`src/rtl/cube_pkg.sv`:
```
// ============================================================================
// cube_pkg - shared types and geometry for the LED cube frame store
// Revision: 1.0
// ============================================================================
`default_nettype none

package cube_pkg;

  localparam int CUBE_LAYERS      = 8;
  localparam int CUBE_LATCHES     = 8;
  localparam int CUBE_FRAME_BYTES = 64;

  typedef logic [5:0] cube_addr_t;
  typedef logic [7:0] cube_row_t;

  typedef enum logic [0:0] {
    FILL = 1'b0,
    FULL = 1'b1
  } fb_state_e;

endpackage

`default_nettype wire

```
`src/rtl/cube_frame_bank.sv`:
```
// ============================================================================
// cube_frame_bank - one frame register array, sync write port, comb read port
// Revision: 1.0
// ============================================================================
`default_nettype none

module cube_frame_bank
  import cube_pkg::*;
#(
  parameter int        ADDR_W      = 6,
  parameter cube_row_t RST_PATTERN = 8'h00
) (
  input  logic              clk,
  input  logic              rst,
  input  logic              we,
  input  logic [ADDR_W-1:0] waddr,
  input  cube_row_t         wdata,
  input  logic [ADDR_W-1:0] raddr,
  output cube_row_t         rdata
);

  localparam int DEPTH = 2 ** ADDR_W;

  cube_row_t mem [DEPTH];

  always_ff @(posedge clk) begin
    if (rst) begin
      for (int i = 0; i < DEPTH; i++) begin
        mem[i] <= RST_PATTERN;
      end
    end else if (we) begin
      mem[waddr] <= wdata;
    end
  end

  assign rdata = mem[raddr];

endmodule

`default_nettype wire

```
`src/rtl/cube_frame_buffer.sv`:
```
// ============================================================================
// cube_frame_buffer - double-buffered 64-byte cube frame store, tear-free swap
// Revision: 1.0   Optional: CUBE_FB_STATS_EN adds starved-frame counter
// ============================================================================
`default_nettype none

module cube_frame_buffer
  import cube_pkg::*;
#(
  parameter int        ADDR_W      = 6,
  parameter cube_row_t RST_PATTERN = 8'h00
) (
  input  logic              clk,
  input  logic              rst,
  input  logic              in_valid,
  input  logic [7:0]        in_data,
  input  logic              in_sof,
  output logic              in_ready,
  input  logic [ADDR_W-1:0] rd_addr,
  output logic [7:0]        rd_data,
  input  logic              frame_done,
`ifdef CUBE_FB_STATS_EN
  input  logic              stats_clr,
  output logic [15:0]       repeat_cnt,
`endif
  output logic              swapped,
  output logic              resync
);

  localparam logic [ADDR_W-1:0] LAST_ADDR = {ADDR_W{1'b1}};

  fb_state_e         state, state_nxt;
  logic              disp_bank;
  logic [ADDR_W-1:0] wr_ptr;
  logic [ADDR_W-1:0] waddr;
  logic              accept;
  logic              last_byte;
  logic              swap;
  cube_row_t         bank_rdata [2];
  logic [1:0]        bank_we;

  assign in_ready  = (state == FILL) && !rst;
  assign accept    = in_valid && in_ready;
  assign waddr     = in_sof ? '0 : wr_ptr;
  assign last_byte = accept && (waddr == LAST_ADDR);
  assign swap      = (state == FULL) && frame_done;

  // Bank b is the write bank whenever it is not the display bank.
  for (genvar b = 0; b < 2; b++) begin : g_bank
    localparam logic SEL = 1'(b);

    assign bank_we[b] = accept && (disp_bank != SEL);

    cube_frame_bank #(
      .ADDR_W      (ADDR_W),
      .RST_PATTERN (RST_PATTERN)
    ) u_bank (
      .clk   (clk),
      .rst   (rst),
      .we    (bank_we[b]),
      .waddr (waddr),
      .wdata (in_data),
      .raddr (rd_addr),
      .rdata (bank_rdata[b])
    );
  end

  assign rd_data = bank_rdata[disp_bank];

  always_ff @(posedge clk) begin
    if (rst) begin
      state <= FILL;
    end else begin
      state <= state_nxt;
    end
  end

  always_comb begin
    state_nxt = state;
    case (state)
      FILL:    if (last_byte) state_nxt = FULL;
      FULL:    if (frame_done) state_nxt = FILL;
      default: state_nxt = FILL;
    endcase
  end

  always_ff @(posedge clk) begin
    if (rst) begin
      disp_bank <= 1'b0;
      wr_ptr    <= '0;
      swapped   <= 1'b0;
      resync    <= 1'b0;
    end else begin
      swapped <= swap;
      // A SOF arriving with a non-zero pointer abandons the partial frame.
      resync  <= accept && in_sof && (wr_ptr != '0);
      if (swap) begin
        disp_bank <= ~disp_bank;
      end
      if (accept) begin
        wr_ptr <= last_byte ? '0 : waddr + ADDR_W'(1);
      end
    end
  end

`ifdef CUBE_FB_STATS_EN
  always_ff @(posedge clk) begin
    if (rst || stats_clr) begin
      repeat_cnt <= 16'h0000;
    end else if (frame_done && (state == FILL) && (repeat_cnt != 16'hFFFF)) begin
      repeat_cnt <= repeat_cnt + 16'h0001;
    end
  end
`endif

endmodule

`default_nettype wire

```
`config.mk`:
```
export PLATFORM = asap7
export DESIGN_NAME = cube_frame_buffer
export DESIGN_NICKNAME = d
export VERILOG_FILES = /design/src/rtl/cube_pkg.sv /design/src/rtl/cube_frame_bank.sv /design/src/rtl/cube_frame_buffer.sv
export SDC_FILE = /design/constraint.sdc
export NUM_CORES = 2
export LEC_CHECK = 0
export CORE_MARGIN = 1.2
export CORE_UTILIZATION = 35
export CORNER = WC
export DETAILED_ROUTE_END_ITERATION = 16
export DONT_BUFFER_PORTS = 1
export GPL_ROUTABILITY_DRIVEN = 1
export PLACE_DENSITY_LB_ADDON = 0.2
export SLEW_MARGIN = 20
export SYNTH_ARGS = -nofsm -noshare
export SYNTH_HDL_FRONTEND = slang
export SYNTH_SLANG_ARGS = --single-unit
export TNS_END_PERCENT = 10
```
`constraint.sdc`:
```
# times in ps, capacitances in fF
create_clock -name clk -period 650 [get_ports clk]
set_clock_uncertainty 20 [all_clocks]
set_input_delay 97.5 -clock clk [delete_from_list [all_inputs] [get_ports clk]]
set_output_delay 97.5 -clock clk [all_outputs]
set_load 0.5 [all_outputs]
```
* Word-level counts from Yosys, hierarchy flattened
Memory sizes are Yosys's and may differ from the RTL's. Cells that the tools add are included.
Cells by class: add/sub/neg operators 1, order comparisons 1, equality and inequality tests 1, multiplexer cells 22, bitwise operators 3, reduce and logical (&&, ||, !) cells 12
Operator list (number):
- $mux W8 | 5
- $mux W6 | 4
- $reduce_or A8 Y1 | 2
- $mux W1 | 12
- $logic_and A1 B1 Y1 | 8
- $add A6 B1 Y6 const B | 1
- $eq A6 B6 Y1 const B | 1
- $reduce_bool A6 Y1 | 1
- $ge A2 B2 Y1 const B | 1
- $not A1 Y1 | 2
- $not A1 Y2 | 1
- $pmux W1 S2 | 1
- $logic_not A1 Y1 | 1
Word-level totals: bits in registers 10, RAM bits 1024, input port bits 19, output and inout bits 11, logic and storage cells 47, memories 2
Memories:
- g_bank[0].u_bank.mem | depth 64, bits a word 8, read ports 1, clocked after Yosys merged registers in 0, write ports 64, line cube_frame_bank.sv:24 | cube_row_t mem [DEPTH];
- g_bank[1].u_bank.mem | depth 64, bits a word 8, read ports 1, clocked after Yosys merged registers in 0, write ports 64, line cube_frame_bank.sv:24

* Longest topological paths before layout
word-level depth 9, mapped depth 12, gate-level depth less buffers 7

* Hierarchy
From an unflattened synthesis, not the netlist that was laid out.
Second synthesis, totals: cells, all modules 5681, area, all modules 752.284 um^2
By module, submodules not included:
- cube_frame_bank at g_bank[1].u_bank | instances 1, cells each 2811, area an instance 372.432 um^2, sequential area each 149.299 um^2
- cube_frame_bank at g_bank[0].u_bank | instances 1, cells each 2779, area an instance 369.793 um^2, sequential area each 149.299 um^2
- cube_frame_buffer | instances 1, cells each 91, area an instance 10.060 um^2, sequential area each 2.916 um^2

* Worst setup path before layout
OpenSTA, ideal clock, no wires.
path type input -> output, from input port rd_addr[0], to output port rd_data[3], arrival 508.2 ps, data required time 532.5 ps, slack 24.3 ps, stages 10, path buffers 5, path through BUFx6f BUFx12f BUFx6f BUFx2 OA211x2 OA21x2 OA211x2 OA33x2 OA211x2 BUFx2
Between the ends: longest elaborated chain between the ends 4, elaborated cells on any way between the ends 5, those cells by class mux: 3; memory: 2
RTL lines:
- start, declared | line cube_frame_buffer.sv:19 | input logic [ADDR_W-1:0] rd_addr,
- $mem_v2 Z64 W8
- $mux W8 (not written as such) (*) (3 in series) | line cube_frame_buffer.sv:68 | assign rd_data = bank_rdata[disp_bank];
- end, declared | line cube_frame_buffer.sv:20 | output logic [7:0] rd_data,
Every way passes the cells marked *; elsewhere a longest branch is shown, timed or not. The select of a mux whose other input is x is not followed.

* Final worst setup path
from input port rd_addr[2], to output port rd_data[4]
The elaborated chain is that of the path after synthesis.

==> reports/qor.csv <==
metric;value;unit
grt_max_degree;174;
synth_most_common_cell;OA21x2;
setup_ws;-91.8;ps
nFillCells;9808;
drv_cap;0;
wl_per_cell;3.56;um
hold_path_class;primary input to flip-flop;
final_util;0.383;
r2r_start;wr_ptr[3];
start_kind;primary input;
leakage;12700;nW
pre_cts_ws;-303;ps
dr_wl_m4;1.94;mm
gp_congestion;0.558;
path_class;primary input to primary output;
layout.nets;5629;
min_to;g_bank[0].u_bank.mem[6][7];
rows;171;
area_growth;8.30;%
clk_path_buf_depth;3;
status;finished with violations;
holdCritStartpoint;in_data[7];
vias_per_cell;9.01;
wl;21.7;mm
vdd_drop_max;1.83;mV
drive_gt1_frac;0.392;
syn-cell-area;758;sq um
ys_ff_latch;1034;
min_path_cells;2;
fin_setup_tns;-652;ps
totalPowerFinal;3.32;mW
layout_min_cycle_time;742;ps
critPathCaptureType;primary output;
setup_viol;8;
num_io_pins;30;
dr.max_layer_used;M5;
dr_wl_m3;10.2;mm
grt_pass1_vias;45400;
yosysWarnings;1;
min_period_over_period;1.14;
drc;0;
numPortBuffers;0;
die_area;2400;sq um
wl_m2;9.22;mm
insertion_delay;128;ps
grt.total_usage;0.103;
dr.pass1.iters;5;
synthCells;5773;
cts_buffers;66;
antenna_cells;0;
yosysTopAreaCell;DFFHQNx1;
yosys-top-cells-area;DFFHQNx1 (40%), OA21x2 (14%), OAI21x1 (13%);
cp_top_family;compound AO/OA/AOI/OAI gates;
dpl-instance-area;760;sq um
cts_sinks;1034;
die_h;49.0;um
cp.arrival;624;ps
cp_slowest_cell;OA22x2;
crit_chain;BUFx24, INVx11, BUFx12f, BUFx12f, BUFx3, OA211x2, OA21x2, OA22x2, OA211x2, OA22x2, OA221x2;
finalHoldViolations;0;
drv_slew;20;
fmax;1350;MHz
avgSynthCellArea;0.131;sq um
die_x;49.0;um
cp_num_buf_inv;5;
synth_top_area_frac;0.398;
power_density;4040;nW/um^2
worst-r2r-setup-slack;73;ps
ys_types;33;
coreArea;2150;sq um
cts_tree;built;
ant_nets;0;
cts-htree-levels;3;
rr_worst_depth;7;
final_design_area_no_fill;821;sq um
drt-initial-drc-count;1231;
cp_slowest_stage_delay;59;ps
clk_pin_slew;22;ps
gr-total-overflow;0;
worstReg2RegEnd;g_bank[1].u_bank.mem[45][7];
crit_fanout;26;
start_util;0.353;
ys.flop_type;DFFHQNx1;
root_buffer;BUFx16f;
grt_pass1_wl;30.0;mm
synthTopCellsByCount;OA21x2 (1058), DFFHQNx1 (1034), OAI21x1 (850);
synth.yosys.seq_area_share;0.398;
hpwlAfterDp;11.8;mm
violations;max-slew violations, negative setup slack;
worst_slew_pin_slew;338;ps
syn_nets;5792;
async_flop_share;0;
via_count;54800;
worstPathRequired;533;ps
slew_headroom;-0.0571;
rsz0062_at_grt;yes;
-- logic make-up (layout without fill, tap and decap cells) --
logic type | Yosys count | in the layout | synth area share
buf+inv | 1071 | 954 | 0.0896
flops | 1034 | 1034 | 0.398
simple gates | 886 | 886 | 0.105
xor+xnor | 1 | 1 | 0.000211
compound gates | 2781 | 2781 | 0.407
-- power by group --
group / internal [mW] / leakage (nW) / switching (mW)
sequential: 1.49 / 2590 / 0.00169
clock: 0.970 / 804 / 0.559
combinational: 0.113 / 9310 / 0.170
-- stage by stage --
step | std cells | hold slack, ps
after floorplan | 5773 | 75.8
after global placement | 5870 | 76.9
after detailed placement | 5870 | 77.9
after CTS | 6035 | 0.493
after global routing | 6084 | 6.46
final | 6084 | 15.0
-- cells in the final DEF, fill, tap and decap left out, drive strengths merged --
cell / n
OA21: 1058
DFFHQN: 1034
OAI21: 850
BUF: 519
NAND2: 439
INV: 434
OA211: 389
AO21: 189
AO32: 175
OR2: 108
OR3: 86
AND2: 78
OR4: 62
NOR2: 55
AOI211: 54
AND3: 50
AO221: 38
OA22: 12
AND4: 7
OA33: 6
OA221: 6
AOI21: 4
AND5: 1
XNOR2: 1
CKINVDC: 1
-- timing repair --
action | 4_1_cts | 5_1_grt
gates cloned | 15 | 12
endpoints found under the setup margin | 8 | 8
setup buffers | 11 | 5
endpoints found under the hold margin | 326 | 57
hold buffers | 25 | 6
pin swaps | 10 | 17
-- final cells by class --
| cell class | instances | area, sq um | share of cell area |
|---|---|---|---|
| repair buffers | 411 | 62.0 | 0.0755 |
| clock inverters | 6 | 0.773 | 0.000941 |
| well taps | 428 | 12.5 | 0.0152 |
| clock buffers | 108 | 36.0 | 0.0439 |
| multi-input cells | 3668 | 389 | 0.474 |
| flip-flops and latches | 1034 | 302 | 0.367 |
| inverters | 429 | 19.2 | 0.0234 |
-- worst register-to-register path, stage by stage (launching register included) --
cell and delay, ps:
DFFHQNx1 113, NOR2x1 94, AND3x1 86, BUFx3 85, NAND2x1 46, BUFx6f 46, OAI21x1 22, OA21x2 39
-- per-layer routing --
| layer | global-route usage | up-vias |
|---|---|---|
| M6 | 0 | 0 |
| M2 | 0.262 | 31900 |
| M5 | 0.0121 | 0 |
| M1 | - | 19900 |
| M3 | 0.201 | 2800 |
| M4 | 0.0252 | 186 |
| M7 | 0 | - |
-- flip-flops by register name, summed over array words and instances (netlist names) --
register and cells:
swapped 1, state 1, g_bank.u_bank.mem 1024, wr_ptr 6
disp_bank 1, resync 1
-- how the worst max path moves through the flow --
stage	startpoint	endpoint	cells after the start
floorplan	rd_addr[0]	rd_data[3]	10
global placement	rd_addr[0]	rd_data[5]	10
detailed placement	rd_addr[0]	rd_data[5]	10
CTS	rd_addr[2]	rd_data[7]	8
global route	rd_addr[0]	rd_data[7]	11
finish	rd_addr[2]	rd_data[4]	11
(Power assumes the default switching activity.)
